File: src/rtl/cpu_pkg.sv
// Shared types for the 16-bit CPU control path: opcodes, ALU selects,
// sequencer states and the decoded control bundle.
package cpu_pkg;

    typedef enum logic [3:0] {
        OP_NOP  = 4'h0,
        OP_ADD  = 4'h1,
        OP_SUB  = 4'h2,
        OP_AND  = 4'h3,
        OP_OR   = 4'h4,
        OP_XOR  = 4'h5,
        OP_SHL  = 4'h6,
        OP_SHR  = 4'h7,
        OP_ADDI = 4'h8,
        OP_LD   = 4'h9,
        OP_ST   = 4'hA,
        OP_BEQ  = 4'hB,
        OP_JMP  = 4'hC,
        OP_HALT = 4'hF
    } op_t;

    localparam logic [2:0] ALU_ADD = 3'b000;
    localparam logic [2:0] ALU_SUB = 3'b001;
    localparam logic [2:0] ALU_AND = 3'b010;
    localparam logic [2:0] ALU_OR  = 3'b011;
    localparam logic [2:0] ALU_XOR = 3'b100;
    localparam logic [2:0] ALU_SHL = 3'b101;
    localparam logic [2:0] ALU_SHR = 3'b110;
    localparam logic [2:0] ALU_MEM = 3'b111;

    typedef enum logic [3:0] {
        S_IDLE,
        S_FETCH,
        S_WAIT_MEM,
        S_DECODE,
        S_EXEC,
        S_WAIT_ALU,
        S_WB,
        S_HALT,
        S_FAULT
    } cu_state_t;

    localparam int OP_LSB  = 12;
    localparam int RD_LSB  = 9;
    localparam int RS1_LSB = 6;
    localparam int RS2_LSB = 3;

    typedef struct packed {
        logic [2:0] alu_sel;
        logic [2:0] rf_wr_sel;
        logic [2:0] reg_1_sel;
        logic [2:0] reg_2_sel;
        logic       pc_sel;
        logic       r1_sel;
        logic       r2_sel;
        logic       rf_write_sel;
        logic       write_rf_bool;
    } ctrl_t;

    function automatic logic [2:0] reg_field(logic [15:0] ir, int lsb);
        return ir[lsb +: 3];
    endfunction

endpackage

File: src/rtl/cpu_decoder.sv
// Combinational instruction decoder: IR plus the BEQ equality flag
// become the datapath control bundle and instruction class flags.
module cpu_decoder
    import cpu_pkg::*;
(
    input  logic [15:0] ir,
    input  logic        eq,
    output ctrl_t       ctrl,
    output logic        is_nop,
    output logic        is_halt,
    output logic        illegal
);

    op_t op;

    always_comb begin
        op                = op_t'(ir[OP_LSB +: 4]);
        ctrl              = '0;
        ctrl.rf_wr_sel    = reg_field(ir, RD_LSB);
        ctrl.reg_1_sel    = reg_field(ir, RS1_LSB);
        ctrl.reg_2_sel    = reg_field(ir, RS2_LSB);
        is_nop            = 1'b0;
        is_halt           = 1'b0;
        illegal           = 1'b0;
        unique case (op)
            OP_NOP:  is_nop = 1'b1;
            OP_ADD:  begin ctrl.alu_sel = ALU_ADD; ctrl.rf_write_sel = 1'b1; ctrl.write_rf_bool = 1'b1; end
            OP_SUB:  begin ctrl.alu_sel = ALU_SUB; ctrl.rf_write_sel = 1'b1; ctrl.write_rf_bool = 1'b1; end
            OP_AND:  begin ctrl.alu_sel = ALU_AND; ctrl.rf_write_sel = 1'b1; ctrl.write_rf_bool = 1'b1; end
            OP_OR:   begin ctrl.alu_sel = ALU_OR;  ctrl.rf_write_sel = 1'b1; ctrl.write_rf_bool = 1'b1; end
            OP_XOR:  begin ctrl.alu_sel = ALU_XOR; ctrl.rf_write_sel = 1'b1; ctrl.write_rf_bool = 1'b1; end
            OP_SHL:  begin ctrl.alu_sel = ALU_SHL; ctrl.rf_write_sel = 1'b1; ctrl.write_rf_bool = 1'b1; end
            OP_SHR:  begin ctrl.alu_sel = ALU_SHR; ctrl.rf_write_sel = 1'b1; ctrl.write_rf_bool = 1'b1; end
            OP_ADDI: begin
                ctrl.alu_sel       = ALU_ADD;
                ctrl.r2_sel        = 1'b1;
                ctrl.rf_write_sel  = 1'b1;
                ctrl.write_rf_bool = 1'b1;
            end
            OP_LD:   begin ctrl.alu_sel = ALU_MEM; ctrl.r2_sel = 1'b1; ctrl.write_rf_bool = 1'b1; end
            OP_ST:   begin ctrl.alu_sel = ALU_MEM; ctrl.r2_sel = 1'b1; end
            OP_BEQ:  begin
                ctrl.alu_sel = ALU_ADD;
                ctrl.r1_sel  = 1'b1;
                ctrl.r2_sel  = 1'b1;
                ctrl.pc_sel  = eq;
            end
            OP_JMP:  begin
                ctrl.alu_sel = ALU_ADD;
                ctrl.r1_sel  = 1'b1;
                ctrl.r2_sel  = 1'b1;
                ctrl.pc_sel  = 1'b1;
            end
            OP_HALT: is_halt = 1'b1;
            default: illegal = 1'b1;
        endcase
    end

endmodule

File: src/rtl/cpu_control_unit.sv
// Multi-cycle sequencer: fetch over the request/ready port, decode,
// start the datapath and wait for its completion, then update the PC.
module cpu_control_unit
    import cpu_pkg::*;
#(
    parameter int          ALU_TIMEOUT = 64,
    parameter logic [15:0] RESET_PC    = 16'h0000
) (
    input  logic        clk,
    input  logic        reset,
    input  logic        run,
    output logic        imem_req,
    output logic [15:0] imem_addr,
    input  logic [15:0] imem_rdata,
    input  logic        imem_ready,
    output logic [15:0] ir,
    output logic [15:0] pc,
    input  logic [15:0] dp_pc_out,
    input  logic        dp_done,
    input  logic [15:0] reg_1_val,
    input  logic [15:0] reg_2_val,
    output logic [2:0]  rf_wr_sel,
    output logic [2:0]  reg_1_sel,
    output logic [2:0]  reg_2_sel,
    output logic [2:0]  ALU_sel,
    output logic        PC_sel,
    output logic        R1_sel,
    output logic        R2_sel,
    output logic        rf_write_sel,
    output logic        write_rf_bool,
    output logic        begin_instruction,
    output logic        halted,
    output logic        fault
);

    localparam int               CNT_W   = $clog2(ALU_TIMEOUT) + 1;
    localparam logic [CNT_W-1:0] CNT_MAX = CNT_W'(ALU_TIMEOUT - 1);

    cu_state_t        state_q, state_d;
    logic [15:0]      pc_q, pc_d;
    logic [15:0]      ir_q, ir_d;
    ctrl_t            ctrl_q, ctrl_d;
    logic             halted_q, halted_d;
    logic             fault_q, fault_d;
    logic [CNT_W-1:0] cnt_q, cnt_d;

    ctrl_t dec_ctrl;
    logic  dec_nop;
    logic  dec_halt;
    logic  dec_illegal;

    cpu_decoder u_dec (
        .ir      (ir_q),
        .eq      (reg_1_val == reg_2_val),
        .ctrl    (dec_ctrl),
        .is_nop  (dec_nop),
        .is_halt (dec_halt),
        .illegal (dec_illegal)
    );

    always_comb begin
        state_d  = state_q;
        pc_d     = pc_q;
        ir_d     = ir_q;
        ctrl_d   = ctrl_q;
        halted_d = halted_q;
        fault_d  = fault_q;
        cnt_d    = cnt_q;
        unique case (state_q)
            S_IDLE:     if (run) state_d = S_FETCH;
            S_FETCH:    state_d = S_WAIT_MEM;
            S_WAIT_MEM: begin
                if (imem_ready) begin
                    ir_d    = imem_rdata;
                    state_d = S_DECODE;
                end
            end
            S_DECODE: begin
                ctrl_d = dec_ctrl;
                if (dec_nop) begin
                    pc_d    = pc_q + 16'd1;
                    state_d = S_FETCH;
                end else if (dec_halt) begin
                    halted_d = 1'b1;
                    state_d  = S_HALT;
                end else if (dec_illegal) begin
                    fault_d = 1'b1;
                    state_d = S_FAULT;
                end else begin
                    state_d = S_EXEC;
                end
            end
            S_EXEC: begin
                cnt_d   = '0;
                state_d = S_WAIT_ALU;
            end
            S_WAIT_ALU: begin
                // completion takes priority over a timeout in the same cycle
                if (dp_done) begin
                    state_d = S_WB;
                end else if (cnt_q == CNT_MAX) begin
                    fault_d = 1'b1;
                    state_d = S_FAULT;
                end else begin
                    cnt_d = cnt_q + 1'b1;
                end
            end
            S_WB: begin
                pc_d                 = dp_pc_out;
                ctrl_d.write_rf_bool = 1'b0;
                state_d              = run ? S_FETCH : S_IDLE;
            end
            S_HALT:  state_d = S_HALT;
            S_FAULT: state_d = S_FAULT;
            default: state_d = S_IDLE;
        endcase
    end

    always_ff @(posedge clk) begin
        if (reset) begin
            state_q  <= S_IDLE;
            pc_q     <= RESET_PC;
            ir_q     <= '0;
            ctrl_q   <= '0;
            halted_q <= 1'b0;
            fault_q  <= 1'b0;
            cnt_q    <= '0;
        end else begin
            state_q  <= state_d;
            pc_q     <= pc_d;
            ir_q     <= ir_d;
            ctrl_q   <= ctrl_d;
            halted_q <= halted_d;
            fault_q  <= fault_d;
            cnt_q    <= cnt_d;
        end
    end

    // gated by reset so the request drops in the very cycle reset is seen
    assign imem_req = ~reset &
                      ((state_q == S_FETCH) | (state_q == S_WAIT_MEM));

    assign imem_addr         = pc_q;
    assign pc                = pc_q;
    assign ir                = ir_q;
    assign begin_instruction = (state_q == S_EXEC);
    assign halted            = halted_q;
    assign fault             = fault_q;
    assign rf_wr_sel         = ctrl_q.rf_wr_sel;
    assign reg_1_sel         = ctrl_q.reg_1_sel;
    assign reg_2_sel         = ctrl_q.reg_2_sel;
    assign ALU_sel           = ctrl_q.alu_sel;
    assign PC_sel            = ctrl_q.pc_sel;
    assign R1_sel            = ctrl_q.r1_sel;
    assign R2_sel            = ctrl_q.r2_sel;
    assign rf_write_sel      = ctrl_q.rf_write_sel;
    assign write_rf_bool     = ctrl_q.write_rf_bool;

endmodule
File: config.mk
export PLATFORM = asap7
export DESIGN_NAME = cpu_control_unit
export DESIGN_NICKNAME = d
export VERILOG_FILES = /design/src/rtl/cpu_pkg.sv /design/src/rtl/cpu_decoder.sv /design/src/rtl/cpu_control_unit.sv
export SDC_FILE = /design/constraint.sdc
export NUM_CORES = 1
export LEC_CHECK = 0
export ABC_AREA = 0
export BUFFER_PORTS_ARGS = -buffer_cell BUFx2_ASAP7_75t_R
export CAP_MARGIN = 20
export CORE_ASPECT_RATIO = 0.8
export CORE_MARGIN = 0.75
export CORE_UTILIZATION = 35
export CORNER = WC
export CTS_CLUSTER_SIZE = 24
export DETAILED_ROUTE_END_ITERATION = 16
export GPL_ROUTABILITY_DRIVEN = 0
export SLEW_MARGIN = 20
export SYNTH_ARGS = -nofsm -noshare
export SYNTH_HDL_FRONTEND = slang
export SYNTH_SLANG_ARGS = --single-unit
export TNS_END_PERCENT = 50
File: constraint.sdc
# times in ps, capacitances in fF
create_clock -name clk -period 1080 [get_ports clk]
set_input_delay 162 -clock clk [delete_from_list [all_inputs] [get_ports clk]]
set_output_delay 162 -clock clk [all_outputs]
set_load 3 [all_outputs]
* Word level (Yosys, flattened, before mapping)
Index checks and enable logic that the tools add are counted.
W data, S select, Z words.
** Word-level totals
- Bits in registers :: 62
- Input port bits :: 69
- Output and inout port bits :: 69
** Operators by class
- $add $sub $neg :: 2
- Equal/unequal tests :: 33
- Muxes and demuxes :: 28
- Bitwise operators :: 4
- Reductions and logical operators :: 16
** Operators with widths (number)
- $pmux W4 S9 :: 1
- $eq A4 B3 Y1 const B :: 8
- $pmux W16 S2 :: 1
- $eq A4 B4 Y1 const B :: 7
- $mux W4 :: 7
- $pmux W3 S7 :: 1
- $ne A2 B2 Y1 const B :: 9
- $add A16 B1 Y16 const B :: 1
- $eq A16 B16 Y1 :: 1
- $eq A4 B2 Y1 const B :: 4
- $mux W16 :: 1
- $mux W7 :: 2
- $pmux W7 S2 :: 1
- $reduce_or A14 Y1 :: 1
- $mux W1 :: 11
- $reduce_and A3 Y1 :: 3
- $reduce_or A9 Y1 :: 1
- $eq A4 B1 Y1 const B :: 2
- $logic_not A4 Y1 :: 2
- $reduce_or A8 Y1 :: 1
- $add A7 B1 Y7 const B :: 1
- $eq A7 B6 Y1 const B :: 1
- $reduce_and A6 Y1 :: 1
- $reduce_bool A2 Y1 :: 3
- other kinds (9) :: 12

* Longest topological paths before layout
Gate-level depths: netlist of the first run.
- Word-level depth :: 6
- Gate-level depth with buffers :: 8

* Hierarchy
From an unflattened synthesis of the first run, not the netlist that was laid out.
** Unflattened totals
- Cell total of the unflattened synthesis :: 508
- Area, all modules :: 57.926 um^2
** Modules (own cells, without submodules)
- cpu_control_unit :: instances 1, cells an instance 466, area each 53.829 um^2, seq. area each 18.079 um^2
- cpu_decoder :: instances 1, cells an instance 42, area each 4.097 um^2, seq. area each 0.000 um^2

* Least setup slack after synthesis of the first run
Ideal clock, no wire load.
- Kind :: input port to output port
- Start :: input port reset
- End :: output port imem_req
- Data arrival time :: 319.7 ps
- Path slack :: 598.3 ps
- Stages on the path :: 4
- Path buffers :: 2
- Cells stage by stage :: BUFx2 -> INVx1 -> BUFx2 -> AND3x1
** Between the ends
- Longest elaborated chain between the ends :: 2
** RTL lines
- start: declaration :: line cpu_control_unit.sv:10 : input logic reset,
- $not A1 Y1 :: line cpu_control_unit.sv:140 : assign imem_req = ~reset &
- $and A1 B1 Y1 :: line cpu_control_unit.sv:140
- end: declaration :: line cpu_control_unit.sv:12 : output logic imem_req,
No other way between the ends.

* Worst setup path after layout of the first run
Same ends and word-level chain as after synthesis.

==> results.py, run 1 <==
metrics = {
    "critical_path": {
        "slowest_stage": "INVx2",
        "critPathLaunch": "reset",
        "worstPathCellList": "BUFx2, INVx2, AND3x1, BUFx2",
        "end_kind": "output port",
        "path_max_fanout": 47,
        "cp-start-kind": "primary input",
        "cp_slowest_stage_delay_ps": 133,
        "arrival_ps": 480,
        "crit_type": "primary input to output port",
        "rr_startpoint": "state_q[1]",
        "cp_common_cell": "BUFx2",
        "r2r_setup_slack_ps": 497,
        "worst-r2r-cell-count": 5,
        "r2r_end": "imem_addr[15]",
        "crit_required_ps": 918,
    },
    "sta": {
        "setup_violations": 0,
        "hold_viol": 0,
        "max_clock_freq_ghz": 1.56,
        "holdWs_ps": 80.9,
        "post-route-period-util": 0.594,
        "slew_headroom": 0.267,
        "tightestPinTransition_ps": 235,
        "tns_ps": 0,
        "timing.final.ws_setup_ps": 438,
        "rsz0062_at_grt": "false",
        "clock_skew_ps": 5.85,
        "min_period_ps": 642,
        "slew_viol_final": 0,
    },
    "floorplan": {
        "ioPinCount": 138,
        "initial_core_util": 0.358,
        "rows": 41,
        "dieArea_um2": 199,
        "core_um2": 155,
        "die_w_um": 15.6,
        "die_height_um": 12.8,
    },
    "clocking": {
        "root_buffer": "BUFx4",
        "cts_resized": 0,
        "clk-insertion-delay-late_ps": 92,
        "clkTransAtPathRegs_ps": 34,
        "post_cts.repair.setup_buffers": 0,
        "hold_buffers": 0,
        "cts.path.max_buffers": 2,
        "htreeDepth": 3,
        "cts.sinks": 62,
        "cts_made_buffers": 9,
        "cts_tree": "built",
    },
    "grt": {
        "grt_pass1_wl_um": 1960,
        "grt.overflow.total": 0,
        "grt_start_max_net_pins": 48,
        "grt_pass1_vias": 4186,
        "gr-usage-all-layers": 0.0764,
    },
    "power_and_ir_drop": {
        "intPower_uw": 96.0,
        "powerDensity_mw_per_mm2": 2150,
        "p_sw_frac": 0.289,
        "p_leak_uw": 0.889,
        "p_seq_frac": 0.460,
        "clkPwrFrac": 0.302,
        "net-switching-power_uw": 39.5,
        "ir_drop_uv": 591,
        "comb_power_share": 0.238,
    },
    "cells_and_area": {
        "final_common_cell": "BUFx2",
        "final_cell_mix": "BUFx2, INVx1, DFFHQNx1",
        "nNetsFinal": 615,
        "fin_area_um2": 63.5,
        "antenna_cells": 0,
        "drive_gt1_frac": 0.461,
        "area_growth_pct": 14.2,
        "final_core_util": 0.409,
    },
    "place": {
        "pre_cts_slack_ps": 435,
        "place_area_um2": 61.7,
        "hpwl_um": 914,
        "io_buffers": 137,
    },
    "drt": {
        "drt-initial-drc-count": 63,
        "via_per_inst": 6.63,
        "drt_wl_total_um": 1220,
        "dr.pass1.iters": 4,
        "ant_nets": 0,
        "post-route-drc-count": 0,
        "dr_total_vias": 4198,
        "wl_per_cell_um": 1.93,
    },
    "worst_hold_path": {
        "holdPathEnd": "cnt_q[6]",
        "hold_path.class": "register to register",
        "holdPathStages": 1,
        "min_from": "cnt_q[6]",
    },
    "yosys": {
        "yosysSeqAreaShare": 0.325,
        "avgSynthCellArea_um2": 0.115,
        "syn-num-nets": 551,
        "synthesis.area_um2": 55.6,
        "synth_ff_type": "DFFHQNx1",
        "ys_warn_count": 1,
        "netlist_instances": 482,
        "yosysUniqueCellTypes": 31,
        "synth-seq-cells": 62,
        "async_flop_share": 0,
    },
    "run": {
        "maxCapViolations": 0,
    },
    "outcome": {
        "status": "finished, final reports clean",
    },
}
worst max path at each step:
stage | end | slack [ps]
after floorplan | imem_req | 598
after global placement | imem_req | 438
after detailed placement | imem_req | 435
after CTS | imem_req | 434
after global routing | imem_req | 420
final | imem_req | 438
cell families (layout without fill, tap and decap cells):
group | Yosys count | in the layout | synth area share
buffers and inverters | 152 | 221 | 0.167
and+or+nand+nor | 133 | 133 | 0.225
AOI/OAI and AO/OA | 113 | 113 | 0.220
DFF | 62 | 62 | 0.325
xor gates and xnor gates | 22 | 22 | 0.0634
sequential cells by signal, summed over array words and instances (netlist names):
| name | cells |
|---|---|
| reg_1_sel | 3 |
| imem_addr | 16 |
| reg_2_sel | 3 |
| cnt_q | 7 |
| rf_wr_sel | 3 |
| ir | 16 |
| PC_sel | 1 |
| write_rf_bool | 1 |
| rf_write_sel | 1 |
| R2_sel | 1 |
| fault | 1 |
| R1_sel | 1 |
| ALU_sel | 3 |
| state_q | 4 |
| halted | 1 |
Yosys cell counts, types with 4 or more instances:
library cell,number,share of area
BUFx2,82,0.11
INVx1,67,0.053
DFFHQNx1,62,0.32
AO21x1,35,0.055
OA211x2,33,0.069
NAND2x1,32,0.050
OA21x2,22,0.040
OR3x1,21,0.033
AND3x1,17,0.027
XOR2x2,17,0.049
OR4x1,16,0.029
AND2x2,14,0.022
NOR2x1,10,0.016
AOI21x1,8,0.017
OAI21x1,8,0.017
AND4x1,6,0.011
AND5x1,6,0.013
XNOR2x2,5,0.014
OR2x2,4,0.0063
through the flow:
step	total power [µW]	cells
floorplan	92.1	482
global placement	97.1	617
detailed placement	97.4	617
CTS	137	633
global route	141	633
finish	136	633
final cells by class:
cell class | count | area [µm²]
multi-input cells | 268 | 28.3
repair buffers | 138 | 10.1
clock inverters | 4 | 0.321
well taps | 82 | 2.39
clock buffers | 12 | 1.44
inverters | 67 | 2.95
flip-flops and latches | 62 | 18.1
fillers | 808 | 91.9
worst max-delay path: cells and delay by family:
family | cells | cell delay (ps)
buffers and inverters | 3 | 240
AND/OR/NAND/NOR | 1 | 74
routing by layer:
metal / routed length [µm] / vias to the layer above / GRT usage
M1: - / 1692 / -
M2: 493 / 2174 / 0.167
M3: 533 / 264 / 0.136
M4: 152 / 68 / 0.0511
M5: 44 / 0 / 0.0242
M6: 0 / 0 / 0
M7: 0 / - / 0
power by group through the flow:
stage | sequential, µW | combinational (µW) | clock (µW)
after floorplan | 62.9 | 29.2 | 0
after global placement | 64.8 | 32.3 | 0
after detailed placement | 64.8 | 32.6 | 0
after CTS | 62.7 | 32.8 | 41.8
after global routing | 62.9 | 34.2 | 43.7
final | 62.7 | 32.5 | 41.2
No activity file was read; power rests on OpenSTA's default activity.
==> run 2: changes to the inputs <==
- clock period: 1080 -> 670 ps (I/O delays scaled with it)
==> run 2 against run 1 <==
Utilization about the same; die area did not move; count of clock-buffer cells in the layout is the same; non-clock buffer count grew 2; routed wire length shrank 2.9%; worst hold slack got worse by 30 ps; first-iteration DRC count grew 48%; sequential power increased by 61%; cell area is essentially flat; global-route usage shrank 0.30 points; highest routed layer unchanged; sequential share of layout area about the same.
==> results.py, run 2 (synthesis gave the netlist of run 1 again) <==
metrics = {
    "clocking": {
        "cts_tree": "built",
        "cts_resized": 0,
        "cts.path.max_buffers": 2,
        "clkTransAtPathRegs_ps": 33,
        "cts.sinks": 62,
        "cts_made_buffers": 9,
        "root_buffer": "BUFx4",
        "post_cts.repair.setup_buffers": 0,
        "clk-insertion-delay-late_ps": 90,
        "htreeDepth": 3,
        "hold_buffers": 0,
    },
    "drt": {
        "dr_total_vias": 4169,
        "drt_wl_total_um": 1190,
        "ant_nets": 0,
        "drt-initial-drc-count": 93,
        "wl_per_cell_um": 1.87,
        "dr.pass1.iters": 4,
        "post-route-drc-count": 0,
        "via_per_inst": 6.58,
    },
    "power_and_ir_drop": {
        "ir_drop_uv": 922,
        "clkPwrFrac": 0.279,
        "net-switching-power_uw": 60.8,
        "p_sw_frac": 0.287,
        "power.total_uw": 212,
        "intPower_uw": 150,
        "powerDensity_mw_per_mm2": 3340,
        "p_leak_uw": 0.889,
        "p_seq_frac": 0.476,
        "comb_power_share": 0.245,
    },
    "grt": {
        "grt_pass1_wl_um": 1900,
        "grt-busiest-layer": "M2",
        "use_m2": 0.161,
        "grt.overflow.total": 0,
        "gr-usage-all-layers": 0.0734,
        "grt_use_m3": 0.136,
        "grt_start_max_net_pins": 29,
        "grt_pass1_vias": 4197,
        "m4_usage": 0.0398,
    },
    "sta": {
        "slew_viol_final": 0,
        "post-route-period-util": 0.811,
        "setup_violations": 0,
        "rsz0062_at_grt": "false",
        "timing.final.ws_setup_ps": 127,
        "min_period_ps": 543,
        "max_clock_freq_ghz": 1.84,
        "slew_headroom": 0.306,
        "hold_viol": 0,
        "tightestPinTransition_ps": 222,
        "tns_ps": 0,
        "clock_skew_ps": 6.32,
    },
    "run": {
        "maxCapViolations": 0,
    },
    "place": {
        "io_buffers": 137,
        "hpwl_um": 918,
        "pre_cts_slack_ps": 130,
    },
    "cells_and_area": {
        "final_cell_mix": "BUFx2, INVx1, DFFHQNx1",
        "drive_gt1_frac": 0.462,
        "nNetsFinal": 617,
        "final_common_cell": "BUFx2",
        "area_growth_pct": 14.1,
        "antenna_cells": 0,
        "n_fill_cell": 804,
    },
    "critical_path": {
        "end_kind": "register",
        "cp_common_cell": "OA21x2",
        "crit_required_ps": 741,
        "arrival_ps": 614,
        "worstPathCellList": "NOR2x1, NAND3x1, OA31x2, OA21x2, OA21x2",
        "path_max_fanout": 16,
        "cp-start-kind": "register",
        "slowest_stage": "DFFHQNx1",
        "crit_type": "register to register",
        "cp_slowest_stage_delay_ps": 146,
    },
    "floorplan": {
        "core_um2": 155,
        "rows": 41,
        "die_height_um": 12.8,
        "initial_core_util": 0.358,
        "die_w_um": 15.6,
        "dieArea_um2": 199,
        "ioPinCount": 138,
    },
    "outcome": {
        "status": "finished, final reports clean",
    },
    "worst_hold_path": {
        "hold_path.class": "primary input to register",
    },
}
## run 2: final timing paths
check,start,endpoint,slack (ps),cells past startpoint
worst max-delay path,state_q[1],imem_addr[15],127,5
worst min-delay path,dp_pc_out[2],imem_addr[2],51,3
worst max register to register,state_q[1],imem_addr[15],127,5
worst min register to register,cnt_q[6],cnt_q[6],80,1
## run 2: layout make-up
type / count / area [µm²] / share of cell area
clock inverter: 3 / 0.219 / 0.00345
timing repair buffer: 140 / 10.3 / 0.162
clock buffer: 12 / 1.31 / 0.0207
sequential: 62 / 18.1 / 0.285
multi-input combinational: 268 / 28.3 / 0.445
tap: 82 / 2.39 / 0.0377
inverter: 67 / 2.95 / 0.0464
## run 2: power by group through the flow
| stage | sequential, µW | combinational (µW) | clock [µW] |
|---|---|---|---|
| floorplan | 101 | 46.7 | 0 |
| global placement | 104 | 51.9 | 0 |
| detailed placement | 104 | 52.0 | 0 |
| CTS | 101 | 52.2 | 59.9 |
| global route | 101 | 54.7 | 62.7 |
| finish | 101 | 52.0 | 59.2 |
## run 2: worst max-delay path, delay by kind of cell, from the launching register on
family             cells  cell delay (ps)
and+or+nand+nor        2              232
DFF                    1              146
AOI/OAI and AO/OA      3              142
## run 2: per-layer routing
layer	share of wire	routed length, µm
M2	0.40	478
M6	0	0
M5	0.040	47
M4	0.12	139
M3	0.44	521
M7	0	0
## run 2: through the flow
stage	hold slack (ps)	instance area [µm²]	util	std cells
6_report	51.2	63.5	0.408	634
5_1_grt	48.4	63.5	0.408	634
4_1_cts	49.5	63.5	0.408	634
3_5_place_dp	80.3	62.0	0.399	619
3_3_place_gp	79.8	62.0	0.399	619
2_1_floorplan	76.5	55.6	-	482
==> run 3: changes to the inputs <==
- clock period: 670 -> 450 ps (I/O delays scaled with it)
==> run 3 against run 2 <==
Utilization grew 2.2 points; combinational power grew 66%; via count grew 4.5%; non-clock buffer count grew 31; cell count grew 5.0%; sequential power grew 44%; routed wire length grew 1.9%; setup slack lost 110 ps; critical path type is now register to output port; critical endpoint is now imem_req; largest cell class unchanged.
==> results.py, run 3 (synthesis gave the netlist of run 1 again) <==
metrics = {
    "cells_and_area": {
        "final_common_cell": "BUFx2",
        "n_fill_cell": 800,
        "area_growth_pct": 20.2,
        "multi_input_area_um2": 28.3,
        "antenna_cells": 0,
        "final_cell_mix": "BUFx2, INVx1, DFFHQNx1",
        "final-seq-area_um2": 18.1,
        "nNetsFinal": 648,
        "final_core_util": 0.430,
        "drive_gt1_frac": 0.491,
        "fin_cells": 666,
    },
    "sta": {
        "min_period_ps": 435,
        "setup_violations": 0,
        "hold_viol": 0,
        "tns_ps": 0,
        "clock_skew_ps": 6.96,
        "holdWs_ps": 9.28,
        "slew_headroom": 0.514,
        "max_clock_freq_ghz": 2.30,
        "post-route-period-util": 0.968,
        "tightestPinTransition_ps": 155,
        "slew_viol_final": 0,
    },
    "critical_path": {
        "critPathLaunch": "state_q[1]",
        "worstPathCellList": "BUFx4f, XOR2x2, AND3x1, BUFx2",
        "cp-start-kind": "register",
        "crit_required_ps": 383,
        "crit_type": "register to output port",
        "worst-r2r-cell-count": 7,
        "end_kind": "output port",
        "r2r_end": "imem_addr[15]",
        "cp_slowest_stage_delay_ps": 91,
        "rr_startpoint": "state_q[1]",
        "slowest_stage": "DFFHQNx1",
        "path_max_fanout": 12,
        "r2r_setup_slack_ps": 20,
        "arrival_ps": 368,
        "crit_path_end": "imem_req",
    },
    "drt": {
        "dr.pass1.iters": 4,
        "ant_nets": 0,
        "dr_total_vias": 4357,
        "wl_per_cell_um": 1.82,
        "drt-initial-drc-count": 122,
        "via_per_inst": 6.54,
        "dr_wl_m3_um": 530,
        "wl_m4_um": 140,
        "drt_wl_total_um": 1210,
        "drt-m2-wl_um": 496,
        "post-route-drc-count": 0,
    },
    "run": {
        "maxCapViolations": 0,
    },
    "clocking": {
        "clk-insertion-delay-late_ps": 95,
        "htreeDepth": 3,
        "hold_buffers": 0,
        "cts.sinks": 62,
        "cts_tree": "built",
        "clkTransAtPathRegs_ps": 37,
        "root_buffer": "BUFx4",
        "cts.path.max_buffers": 2,
        "cts_made_buffers": 9,
    },
    "place": {
        "io_buffers": 137,
        "place_inst": 648,
        "hpwl_um": 943,
    },
    "power_and_ir_drop": {
        "clkPwrFrac": 0.333,
        "net-switching-power_uw": 102,
        "intPower_uw": 244,
        "comb_power_share": 0.248,
        "p_leak_uw": 0.965,
        "powerDensity_mw_per_mm2": 5200,
        "p_seq_frac": 0.419,
        "power.total_uw": 347,
        "p_sw_frac": 0.295,
        "ir_drop_uv": 1500,
    },
    "floorplan": {
        "rows": 41,
        "core_um2": 155,
        "dieArea_um2": 199,
        "initial_core_util": 0.358,
        "ioPinCount": 138,
        "die_height_um": 12.8,
        "die_w_um": 15.6,
    },
    "grt": {
        "gr-usage-all-layers": 0.0751,
        "grt_pass1_vias": 4238,
        "grt_start_max_net_pins": 33,
        "grt.overflow.total": 0,
        "grt_pass1_wl_um": 1930,
    },
    "worst_hold_path": {
        "hold_path.class": "primary input to register",
    },
    "outcome": {
        "status": "finished, final reports clean",
    },
}
==> run 3: cell count changes in the layout (fill, tap and decap cells not counted), moves of 3 or more <==
cell,before,now
BUFx2,139,162
BUFx3,1,4
BUFx6f,0,3
INVx3,3,0
INVx5,0,3
==> run 3: layout make-up <==
type | instances | area share
repair buffers | 171 | 0.192
clock inverters | 5 | 0.0116
multi-input cells | 268 | 0.423
clock buffers | 11 | 0.0233
inverters | 67 | 0.0441
flip-flops and latches | 62 | 0.270
well taps | 82 | 0.0358
==> run 3: layer usage <==
layer	global-route usage	part of all wire	up-vias
M1	-	-	1758
M2	0.167	0.41	2258
M3	0.137	0.44	273
M4	0.0412	0.12	68
M5	0.0252	0.035	0
M6	0	0	0
M7	0	0	-
==> run 3: worst min-delay path by stage <==
| stage | startpoint | endpoint | slack (ps) | depth (start not counted) |
|---|---|---|---|---|
| 4_1_cts | dp_pc_out[10] | imem_addr[10] | 4 | 3 |
| 6_report | dp_pc_out[10] | imem_addr[10] | 9 | 3 |
| 5_1_grt | dp_pc_out[10] | imem_addr[10] | 3 | 3 |
| 2_1_floorplan | cnt_q[6] | cnt_q[6] | 76 | 1 |
| 3_5_place_dp | fault | fault | 80 | 1 |
| 3_3_place_gp | fault | fault | 80 | 1 |
==> run 3: stage by stage <==
step	worst slack, ps	cell area [µm²]
CTS	2.59	66.6
global placement	38.3	64.2
global route	-2.80	66.8
finish	14.6	66.8
floorplan	22.9	55.6
detailed placement	35.1	64.2
==> run 3: critical path: cells and delay by family (launching register included) <==
kind | cells | cell delay (ps)
XOR/XNOR | 1 | 58
buffers and inverters | 2 | 86
AND/OR/NAND/NOR | 1 | 38
flip-flops | 1 | 91
==> run 3: power groups by stage <==
stage               sequential (µW)  clock [µW]  combinational (µW)
global route                    146         122                90.5
finish                          145         116                86.2
global placement                151           0                84.4
CTS                             145         117                85.4
detailed placement              151           0                84.8
floorplan                       151           0                69.1
==> run 3: timing repair <==
item	CTS	global route
setup buffers	0	2
resized for setup	3	4
endpoints found under the setup margin	1	1
